===== src/rtl/change_gen_if.sv =====
// change_gen_if: event-in / Gray-bus-out bundle of the bus-change link.
// master = transmitter (change_gen), slave = event source / receiver side.
interface change_gen_if #(
    parameter int N      = 8,
    parameter int PEND_W = 4
);
    logic              event_in;
    logic              clr_ovf;
    logic [N-1:0]      dout;
    logic              change_stb;
    logic              busy;
    logic [PEND_W-1:0] pending;
    logic              overflow;

    modport master (
        input  event_in, clr_ovf,
        output dout, change_stb, busy, pending, overflow
    );

    modport slave (
        output event_in, clr_ovf,
        input  dout, change_stb, busy, pending, overflow
    );
endinterface


===== src/rtl/change_gen.sv =====
// change_gen: turns event pulses into single-bit Gray steps on a bus,
// spaced by a hold timer, with an event backlog and sticky drop flag.
module change_gen #(
    parameter int N           = 8,
    parameter int HOLD_CYCLES = 4,
    parameter int PEND_W      = 4
) (
    input  logic           clk,
    input  logic           rst,
    change_gen_if.master   io_bus
);
    localparam int HW = $clog2(HOLD_CYCLES) + 1;
    localparam logic [HW-1:0] HOLD_RELOAD = HW'(HOLD_CYCLES - 1);

    logic [N-1:0]      r_bin;
    logic [N-1:0]      r_dout;
    logic [HW-1:0]     r_hold;
    logic [PEND_W-1:0] r_pend;
    logic              r_stb;
    logic              r_ovf;

    logic              w_ok;
    logic              w_want;
    logic              w_full;
    logic              w_has_pend;
    logic [N-1:0]      w_bin_nx;

    assign w_ok       = (r_hold == '0);
    assign w_has_pend = (r_pend != '0);
    assign w_want     = io_bus.event_in | w_has_pend;
    assign w_full     = &r_pend;
    assign w_bin_nx   = r_bin + 1'b1;

    always_ff @(posedge clk) begin
        if (rst) begin
            r_bin  <= '0;
            r_dout <= '0;
            r_hold <= '0;
            r_pend <= '0;
            r_stb  <= 1'b0;
            r_ovf  <= 1'b0;
        end else begin
            r_stb <= 1'b0;
            // clear first so a same-cycle drop below wins
            if (io_bus.clr_ovf) begin
                r_ovf <= 1'b0;
            end
            if (w_ok && w_want) begin
                r_bin  <= w_bin_nx;
                r_dout <= w_bin_nx ^ (w_bin_nx >> 1);
                r_stb  <= 1'b1;
                r_hold <= HOLD_RELOAD;
                if (w_has_pend && !io_bus.event_in) begin
                    r_pend <= r_pend - 1'b1;
                end
            end else if (!w_ok) begin
                r_hold <= r_hold - 1'b1;
                if (io_bus.event_in) begin
                    if (w_full) begin
                        r_ovf <= 1'b1;
                    end else begin
                        r_pend <= r_pend + 1'b1;
                    end
                end
            end
        end
    end

    assign io_bus.dout       = r_dout;
    assign io_bus.change_stb = r_stb;
    assign io_bus.busy       = (r_hold != '0) | w_has_pend;
    assign io_bus.pending    = r_pend;
    assign io_bus.overflow   = r_ovf;
endmodule


===== src/flat_wrapper.sv =====
// flat-port wrapper written by rule: the top's interface ports become plain ports
module change_gen_flat 
#(
    parameter int N           = 8,
    parameter int HOLD_CYCLES = 4,
    parameter int PEND_W      = 4
)
  (clk, rst, io_bus_event_in, io_bus_clr_ovf, io_bus_dout, io_bus_change_stb, io_bus_busy, io_bus_pending, io_bus_overflow);
  change_gen_if #(.N(N), .PEND_W(PEND_W)) io_bus_i ();
  input  logic clk;
  input  logic rst;
  input wire logic [$bits(io_bus_i.event_in)-1:0] io_bus_event_in;
  input wire logic [$bits(io_bus_i.clr_ovf)-1:0] io_bus_clr_ovf;
  output wire logic [$bits(io_bus_i.dout)-1:0] io_bus_dout;
  output wire logic [$bits(io_bus_i.change_stb)-1:0] io_bus_change_stb;
  output wire logic [$bits(io_bus_i.busy)-1:0] io_bus_busy;
  output wire logic [$bits(io_bus_i.pending)-1:0] io_bus_pending;
  output wire logic [$bits(io_bus_i.overflow)-1:0] io_bus_overflow;
  assign io_bus_i.event_in = io_bus_event_in;
  assign io_bus_i.clr_ovf = io_bus_clr_ovf;
  assign io_bus_dout = io_bus_i.dout;
  assign io_bus_change_stb = io_bus_i.change_stb;
  assign io_bus_busy = io_bus_i.busy;
  assign io_bus_pending = io_bus_i.pending;
  assign io_bus_overflow = io_bus_i.overflow;
  change_gen #(.N(N), .HOLD_CYCLES(HOLD_CYCLES), .PEND_W(PEND_W)) u_core (.clk(clk), .rst(rst), .io_bus(io_bus_i));
endmodule

===== config.mk =====
export PLATFORM = ihp-sg13g2
export DESIGN_NAME = change_gen_flat
export DESIGN_NICKNAME = d
export VERILOG_FILES = /design/src/rtl/change_gen_if.sv /design/src/rtl/change_gen.sv /design/src/flat_wrapper.sv
export SDC_FILE = /design/constraint.sdc
export NUM_CORES = 1
export LEC_CHECK = 0
export ABC_CLOCK_PERIOD_IN_PS = 1380
export BUFFER_PORTS_ARGS = -buffer_cell sg13g2_buf_2
export CORE_AREA = 20 20 87 90
export CTS_CLUSTER_SIZE = 7
export DETAILED_ROUTE_END_ITERATION = 12
export DIE_AREA = 0 0 107 110
export PLACE_DENSITY = 0.78
export SLEW_MARGIN = 30
export SYNTH_ARGS = -nofsm -noshare
export SYNTH_HDL_FRONTEND = slang
export SYNTH_SLANG_ARGS = --single-unit

===== constraint.sdc =====
create_clock -name clk -period 1.38 [get_ports clk]
set_clock_uncertainty 0.15 [all_clocks]
set_input_delay 0.069 -clock clk [delete_from_list [all_inputs] [get_ports clk]]
set_output_delay 0.069 -clock clk [all_outputs]
set_load 0.03 [all_outputs]

* Word-level counts from Yosys, hierarchy flattened
Index checks and enable logic that the tools add are counted.
** Operators by class
- Add/sub/neg operators :: 4
- Equality and inequality tests :: 3
- Muxes and demuxes :: 13
- Bitwise logic cells :: 3
- Reductions and logical operators :: 10
** Operators by type and width (number)
- 4-bit two-way mux :: 5
- 8-bit by 1-bit adder with 8-bit output (second input constant) :: 1
- 4-bit AND reduction :: 2
- 8-bit by 7-bit bitwise XOR with 8-bit output :: 1
- 1-bit two-way mux :: 6
- 2-bit inequality test (second input constant) :: 3
- 4-bit by 1-bit adder with 4-bit output (second input constant) :: 1
- 2-bit two-way mux :: 2
- 4-bit nonzero test :: 1
- 4-bit by 1-bit subtractor with 4-bit output (second input constant) :: 1
- 3-bit zero test :: 1
- 3-bit nonzero test :: 1
- 3-bit by 1-bit subtractor with 3-bit output (second input constant) :: 1
- 1-bit logical AND :: 2
- 1-bit OR :: 2
- 2-bit nonzero test :: 1
- 2-bit OR reduction :: 1
- 1-bit zero test :: 1
** Storage, ports and cells
- Flip-flop bits (word level) :: 25
- Input bits :: 4
- Output and inout bits :: 15
- Logic and storage cells :: 40

* Depth between registers and ports, before layout
Gate-level depths: netlist of run 1.
- Depth after elaboration :: 5
- Gate-level depth with buffers :: 7
- Depth with buffers taken out :: 4

* Least setup slack after synthesis of run 1
OpenSTA, ideal clock, no wires.
- Path kind :: register to register
- Start point :: register u_core.r_pend[2] (netlist: u_core.io_bus.pending[2])
- End point :: register u_core.r_bin[5]
- Setup time :: 0.126 ns
- Arrival time :: 0.960 ns
- Required time :: 1.104 ns
- Setup slack :: 0.144 ns
- Cell stages (with the launch flop) :: 8
- Path buffers :: 3
- Period minus slack after synthesis :: 1.236 ns
- Cells stage by stage :: dfrbpq_1 buf_8 or4_1 o21ai_1 buf_4 buf_16 o21ai_1 a21oi_1
** Between the ends
- Longest elaborated chain between the ends :: 3
** Ends and longest elaborated chain
- start, declared :: line change_gen.sv:18 : logic [PEND_W-1:0] r_pend;
- start signal, assigned :: line change_gen.sv:54 : r_pend <= r_pend - 1'b1;
- start signal, assigned :: line change_gen.sv:62 : r_pend <= r_pend + 1'b1;
- 4-bit nonzero test :: line change_gen.sv:29 : assign w_has_pend = (r_pend != '0);
- 1-bit OR :: line change_gen.sv:30 : assign w_want = io_bus.event_in | w_has_pend;
- 1-bit logical AND :: line change_gen.sv:48 : if (w_ok && w_want) begin
- end signal, assigned :: line change_gen.sv:49 : r_bin <= w_bin_nx;
- end, declared :: line change_gen.sv:15 : logic [N-1:0] r_bin;
Every way passes these cells.
A chain may end at the register's enable or synchronous reset.

* Final worst setup path of run 1
- Start point :: register u_core.r_pend[3] (netlist: u_core.io_bus.pending[3])
- End point :: register u_core.r_dout[2] (netlist: u_core.io_bus.dout[2])
** Between the ends
- Longest elaborated chain between the ends :: 3
** Ends and longest elaborated chain
- 4-bit nonzero test :: line change_gen.sv:29
- 1-bit OR :: line change_gen.sv:30
- 1-bit logical AND :: line change_gen.sv:48
- end signal, assigned :: line change_gen.sv:50 : r_dout <= w_bin_nx ^ (w_bin_nx >> 1);
- end, declared :: line change_gen.sv:16 : logic [N-1:0] r_dout;
Every way passes these cells.

==> impl_metrics.env, run 1 <==
export IMPL_drc=0
export IMPL_drive_gt1_share_pct=15.2
export IMPL_min_to="u_core.io_bus.dout[3]$_SDFFE_PP0P_"
export IMPL_fin_nets=210
export IMPL_status="finished clean"
export IMPL_antennaDiodeCount=0
export IMPL_drv_fanout=0
export IMPL_dr_total_vias=1203
export IMPL_worstPathCellList="or4_1 > o21ai_1 > buf_1 > nand2_1 > a21oi_1"
export IMPL_end_kind="flip-flop"
export IMPL_ys_seq_area_share_pct=48.1
export IMPL_reg2reg_depth=5
export IMPL_worst_setup_path_type="reg -> reg"
export IMPL_grt_use_total_pct=5.43
export IMPL_hold_class="reg -> reg"
export IMPL_synth_most_common_cell="dfrbpq_1"
export IMPL_rsz0062_at_grt="no"
export IMPL_synth_area_leaders="dfrbpq_1, o21ai_1, a21oi_1"
export IMPL_wl_metal3_um=1730
export IMPL_cts_buffers=5
export IMPL_start_kind="flip-flop"
export IMPL_cpPeakStageDelay_ps=230
export IMPL_worstPathArrival_ps=1190
export IMPL_r2r_start="u_core.io_bus.pending[3]$_SDFFE_PP0P_"
export IMPL_r2r_end="u_core.io_bus.dout[2]$_SDFFE_PP0P_"
export IMPL_antenna_left=0
export IMPL_synth_warnings=1
export IMPL_drt_vias_per_instance=5.90
export IMPL_wirelength_um=4290
export IMPL_critPathBufInv=1
export IMPL_die_w_um=107
export IMPL_grt_max_degree=9
export IMPL_max_freq_mhz=783
export IMPL_ys_ff_latch=24
export IMPL_port_buffers=18
export IMPL_period_needed_ps=1280
export IMPL_drtPass1Iterations=4
export IMPL_clk_latency_ps=200
export IMPL_drt_initial_drc_count=90
export IMPL_worst_pin_slew_ps=239
export IMPL_crit_family="simple AND/OR/NAND/NOR gates"
export IMPL_grt_pass1_wl_um=7050
export IMPL_cp_max_fo=6
export IMPL_fp_row_count=17
export IMPL_ir_worst_vdd_uv=3400
export IMPL_syn_avg_cell_area_um2=16.4
export IMPL_yosys_most_used_dff="dfrbpq_1"
export IMPL_power_density_mw_per_mm2=573
export IMPL_die_area_mm2=0.0118
export IMPL_required_ps=1290
export IMPL_wl_metal4_um=129
export IMPL_cts_tree="built"
export IMPL_syn_inst=149
export IMPL_cts_buffer_depth=2
export IMPL_min_from="u_core.io_bus.dout[3]$_SDFFE_PP0P_"
export IMPL_rrSetupSlack_ps=100
export IMPL_drv_cap=0
export IMPL_whs_path_depth=2
export IMPL_crit_start="u_core.io_bus.pending[3]$_SDFFE_PP0P_"
export IMPL_clock_sinks=24
export IMPL_grt_ovfl_total=0
export IMPL_area_delta_synth_final_pct=17.0
export IMPL_critPathSlowestCell="or4_1"
export IMPL_htreeDepth=2
export IMPL_max_slew_margin_rel_pct=90.5
export IMPL_fin_util_pct=66.7
export IMPL_root_buffer="buf_2"
export IMPL_start_util_pct=57.0
export IMPL_die_h_um=110
export IMPL_fin_tns_setup_ps=0
export IMPL_hold_viol=0
export IMPL_clkTransAtPathRegs_ps=70
export IMPL_core_mm2=0.00429
export IMPL_io_pin_count=19
export IMPL_place_congestion=0.453
export IMPL_yosysTopAreaCell="dfrbpq_1"
export IMPL_wl_per_cell_um=21.0
export IMPL_antenna_found_initial=0
export IMPL_fin_crit_sh_pct=92.5
export IMPL_syn_cell_area_mm2=0.00244
export IMPL_setup_violations=0
export IMPL_timing_final_max_slew_violations=0
export IMPL_yosys_area_top_type_share_pct=48.1
export IMPL_dp_hpwl_um=3340
export IMPL_ys_types=33
export IMPL_p_leak_uw=0.103
export IMPL_wl_metal2_um=2410
export IMPL_grt_pass1_vias=1191
export IMPL_synth_commonest_cells="dfrbpq_1, o21ai_1, a21oi_1, nand2_1, nor2_1"
export IMPL_taps=0
-- logic make-up after synthesis --
group / share of synthesized area, %
flops: 48.1
buf+inv: 7.43
compound gates: 13.8
other cells: 0.297
mux: 0.743
xor+xnor: 3.57
simple gates: 26.0
-- stage by stage --
| step | hold slack [ps] | std cells | setup slack [ps] | power [uW] | area [um^2] |
|---|---|---|---|---|---|
| 3_3_place_gp | 72.3 | 194 | 183 | 1400 | 2730 |
| 3_5_place_dp | 76.3 | 194 | 96.8 | 1420 | 2730 |
| 6_report | 156 | 204 | 103 | 1640 | 2860 |
| 2_1_floorplan | 36.6 | 172 | 144 | 1360 | 2610 |
| 5_1_grt | 177 | 204 | 5.94 | 1720 | 2860 |
| 4_1_cts | 159 | 202 | 64.5 | 1620 | 2830 |
-- cell type report --
type	count	area, um^2
clock buffer	5	45.4
timing repair buffer	37	347
fill	219	1430
inverter	7	38.1
tie	24	174
sequential	24	1180
multi-input combinational	107	1080
-- state kept, by name, indices dropped and copies added, names as in the netlist --
signal and flops:
u_core.io_bus.pending 4, u_core.io_bus.change_stb 1, u_core.r_hold 3, u_core.io_bus.dout 8, u_core.io_bus.overflow 1, u_core.r_bin 7
-- worst min-delay path: stages, from the launching register on --
cell	delay, ps
dfrbpq_1	190
nand3b_1	50
o21ai_1	40
-- layout by cell type, fill, tap and decap left out, types with 3 or more instances in the layout --
master         instances
and3_1                 3
buf_2                 24
o21ai_1               16
inv_1                  7
dfrbpq_1              24
nand2_1               15
dlygate4sd3_1          3
xnor2_1                5
nor2b_1                3
a21oi_1               15
tiehi                 24
buf_1                 14
nor3_1                 4
nand4_1                6
nor2_1                10
nand3b_1               5
nand3_1                6
-- repair_timing --
| action | in CTS | in global routing |
|---|---|---|
| resized for setup | 0 | 0 |
| hold buffers | 3 | 0 |
| setup buffers | 0 | 2 |
| endpoints found under the setup margin | 0 | 1 |
| hold endpoints to repair | 7 | 0 |
-- routing by layer --
metal | share of wire [%] | GRT usage [%]
Metal2 | 56 | 14.1
Metal3 | 40 | 8.18
Metal4 | 3.0 | 0.0401
Metal5 | 0.44 | 0
-- report_power, final --
part           switching, uW  internal, uW
registers               27.5          1010
clock network            133          72.5
logic                    243           147
-- worst max path at each step --
stage                                                    end  slack (ps)  cells after the start
after floorplan                 u_core.r_bin[5]$_SDFFE_PP0P_         140                      7
after global placement    u_core.io_bus.dout[2]$_SDFFE_PP0P_         180                      5
after detailed placement  u_core.io_bus.dout[2]$_SDFFE_PP0P_         100                      5
after CTS                 u_core.io_bus.dout[2]$_SDFFE_PP0P_          60                      5
after global routing      u_core.io_bus.dout[2]$_SDFFE_PP0P_           6                      5
final                     u_core.io_bus.dout[2]$_SDFFE_PP0P_         100                      5
Power figures use the tool's default switching activity.
==> inputs of run 2 (changes only) <==
REMOVE_ABC_BUFFERS = 1   (was not set)
==> run 2 against run 1 <==
  * Clock power rose by 3%
  * Global-route usage fell by 0.21 points
  * Setup slack improved by 23 ps
  * Sequential power barely moved
  * Clock-buffer cell count did not move
  * Sequential cell count did not move
  * Via count fell by 1.9%
  * Largest cell class unchanged
  * Largest power group unchanged
==> impl_metrics.env, run 2 (synthesized netlist as in run 1, its figures left out) <==
export IMPL_worstPathArrival_ps=1210
export IMPL_r2r_end="u_core.io_bus.dout[7]$_SDFFE_PP0P_"
export IMPL_start_kind="flip-flop"
export IMPL_grt_ovfl_total=0
export IMPL_drtPass1Iterations=4
export IMPL_die_w_um=107
export IMPL_crit_family="simple AND/OR/NAND/NOR gates"
export IMPL_end_kind="flip-flop"
export IMPL_power_density_mw_per_mm2=573
export IMPL_fin_crit_sh_pct=90.8
export IMPL_rrSetupSlack_ps=130
export IMPL_drv_fanout=0
export IMPL_grt_pass1_wl_um=6730
export IMPL_postCtsSetupBuffers=0
export IMPL_cts_tree="built"
export IMPL_wirelength_um=4100
export IMPL_setup_violations=0
export IMPL_die_area_mm2=0.0118
export IMPL_critPathSlowestCell="dfrbpq_1"
export IMPL_grt_pass1_vias=1152
export IMPL_root_buffer="buf_2"
export IMPL_fin_tns_setup_ps=0
export IMPL_largest_reg_flops=8
export IMPL_taps=0
export IMPL_max_slew_margin_rel_pct=91.4
export IMPL_cts_buffers=5
export IMPL_clkTransAtPathRegs_ps=80
export IMPL_fin_ws_ps=126
export IMPL_clockPowerShare_pct=13.1
export IMPL_pre_cts_ws_ps=124
export IMPL_hold_viol=0
export IMPL_fin_cells=203
export IMPL_wl_per_cell_um=20.2
export IMPL_cts_buffer_depth=2
export IMPL_wl_metal2_um=2240
export IMPL_p_sw_uw=403
export IMPL_ir_worst_vdd_uv=7200
export IMPL_antenna_left=0
export IMPL_htreeDepth=2
export IMPL_drc=0
export IMPL_layout_common_cells="dfrbpq_1, tiehi, buf_2, o21ai_1"
export IMPL_wl_metal3_um=1580
export IMPL_power_frac_seq_pct=64.5
export IMPL_cp_max_fo=8
export IMPL_dp_hpwl_um=3200
export IMPL_fin_util_pct=66.1
export IMPL_drt_vias_per_instance=5.81
export IMPL_worst_setup_path_type="reg -> reg"
export IMPL_start_util_pct=57.0
export IMPL_core_mm2=0.00429
export IMPL_io_pin_count=19
export IMPL_worstPathCellList="or4_1 > o21ai_1 > buf_1 > nor3_1 > mux2_1"
export IMPL_intPower_uw=1220
export IMPL_fp_row_count=17
export IMPL_r2r_start="u_core.io_bus.pending[3]$_SDFFE_PP0P_"
export IMPL_clock_sinks=24
export IMPL_max_freq_mhz=798
export IMPL_die_h_um=110
export IMPL_area_delta_synth_final_pct=16.0
export IMPL_dr_total_vias=1180
export IMPL_hold_class="reg -> reg"
export IMPL_drive_gt1_share_pct=14.3
export IMPL_wl_metal4_um=278
export IMPL_p_sw_share_pct=24.8
export IMPL_port_buffers=18
export IMPL_reg2reg_depth=5
export IMPL_drt_initial_drc_count=124
export IMPL_min_to="u_core.io_bus.dout[5]$_SDFFE_PP0P_"
export IMPL_worst_pin_slew_ps=217
export IMPL_place_congestion=0.453
export IMPL_dpl_cell_count=195
export IMPL_min_from="u_core.io_bus.dout[5]$_SDFFE_PP0P_"
export IMPL_rsz0062_at_grt="no"
export IMPL_period_needed_ps=1250
export IMPL_whs_path_depth=2
export IMPL_grt_max_degree=9
export IMPL_grt_use_total_pct=5.22
export IMPL_antennaDiodeCount=0
export IMPL_status="finished clean"
export IMPL_critPathBufInv=1
export IMPL_fin_nets=209
export IMPL_combinationalPowerShare_pct=22.3
export IMPL_clk_latency_ps=210
export IMPL_antenna_found_initial=0
export IMPL_p_leak_uw=0.103
export IMPL_cpPeakStageDelay_ps=240
export IMPL_timing_final_max_slew_violations=0
export IMPL_hold_ws_ps=150
export IMPL_required_ps=1330
export IMPL_drv_cap=0
## run 2: cell types whose count changed in the layout (fill, tap and decap cells not counted)
cell / delta
buf_2: -1
buf_8: -1
buf_1: +1
## run 2: final cells by class
class / count / area, um^2
Fill cell: 217 / 1460
Sequential cell: 24 / 1180
Multi-Input combinational cell: 107 / 1080
Timing Repair Buffer: 36 / 321
Tie cell: 24 / 174
Clock buffer: 5 / 45.4
Inverter: 7 / 38.1
## run 2: tightest hold or removal path, stage by stage, from the launching register on
cell and delay, ps:
dfrbpq_1 190, nand2_1 30, a21oi_1 50
## run 2: through the flow
stage / total power (uW) / instance area [um^2]
3_3_place_gp: 1410 / 2740
6_report: 1620 / 2830
4_1_cts: 1630 / 2830
2_1_floorplan: 1290 / 2470
5_1_grt: 1700 / 2830
3_5_place_dp: 1420 / 2740
## run 2: how the worst max path moves through the flow
stage / start / end / slack, ps / depth (start not counted)
6_report: u_core.io_bus.pending[3]$_SDFFE_PP0P_ / u_core.io_bus.dout[7]$_SDFFE_PP0P_ / 130 / 5
4_1_cts: u_core.io_bus.pending[3]$_SDFFE_PP0P_ / u_core.io_bus.dout[7]$_SDFFE_PP0P_ / 110 / 5
5_1_grt: u_core.io_bus.pending[3]$_SDFFE_PP0P_ / u_core.r_bin[4]$_SDFFE_PP0P_ / 40 / 5
3_3_place_gp: u_core.io_bus.pending[3]$_SDFFE_PP0P_ / u_core.io_bus.dout[7]$_SDFFE_PP0P_ / 150 / 5
3_5_place_dp: u_core.io_bus.pending[3]$_SDFFE_PP0P_ / u_core.io_bus.dout[7]$_SDFFE_PP0P_ / 120 / 5
2_1_floorplan: u_core.io_bus.pending[1]$_SDFFE_PP0P_ / u_core.r_bin[2]$_SDFFE_PP0P_ / -120 / 4
## run 2: power groups by stage
| stage | Sequential (uW) | Clock (uW) | Combinational (uW) |
|---|---|---|---|
| 2_1_floorplan | 1100 | 0 | 185 |
| 3_3_place_gp | 1060 | 0 | 347 |
| 3_5_place_dp | 1070 | 0 | 358 |
| 4_1_cts | 1050 | 224 | 364 |
| 5_1_grt | 1050 | 249 | 402 |
| 6_report | 1050 | 213 | 362 |
## run 2: routing by layer
layer   up-vias  part of all wire (%)  GRT usage [%]
Metal1      623                     -              -
Metal2      508                    55           14.4
Metal3       49                    39           6.97
Metal4        0                   6.8          0.241
Metal5        -                     0              0
## run 2: repair_timing
item / 4_1_cts / 5_1_grt
gates resized for setup: 0 / 0
endpoints found under the hold margin: 9 / 0
endpoints found under the setup margin: 0 / 0
hold buffers: 3 / 0
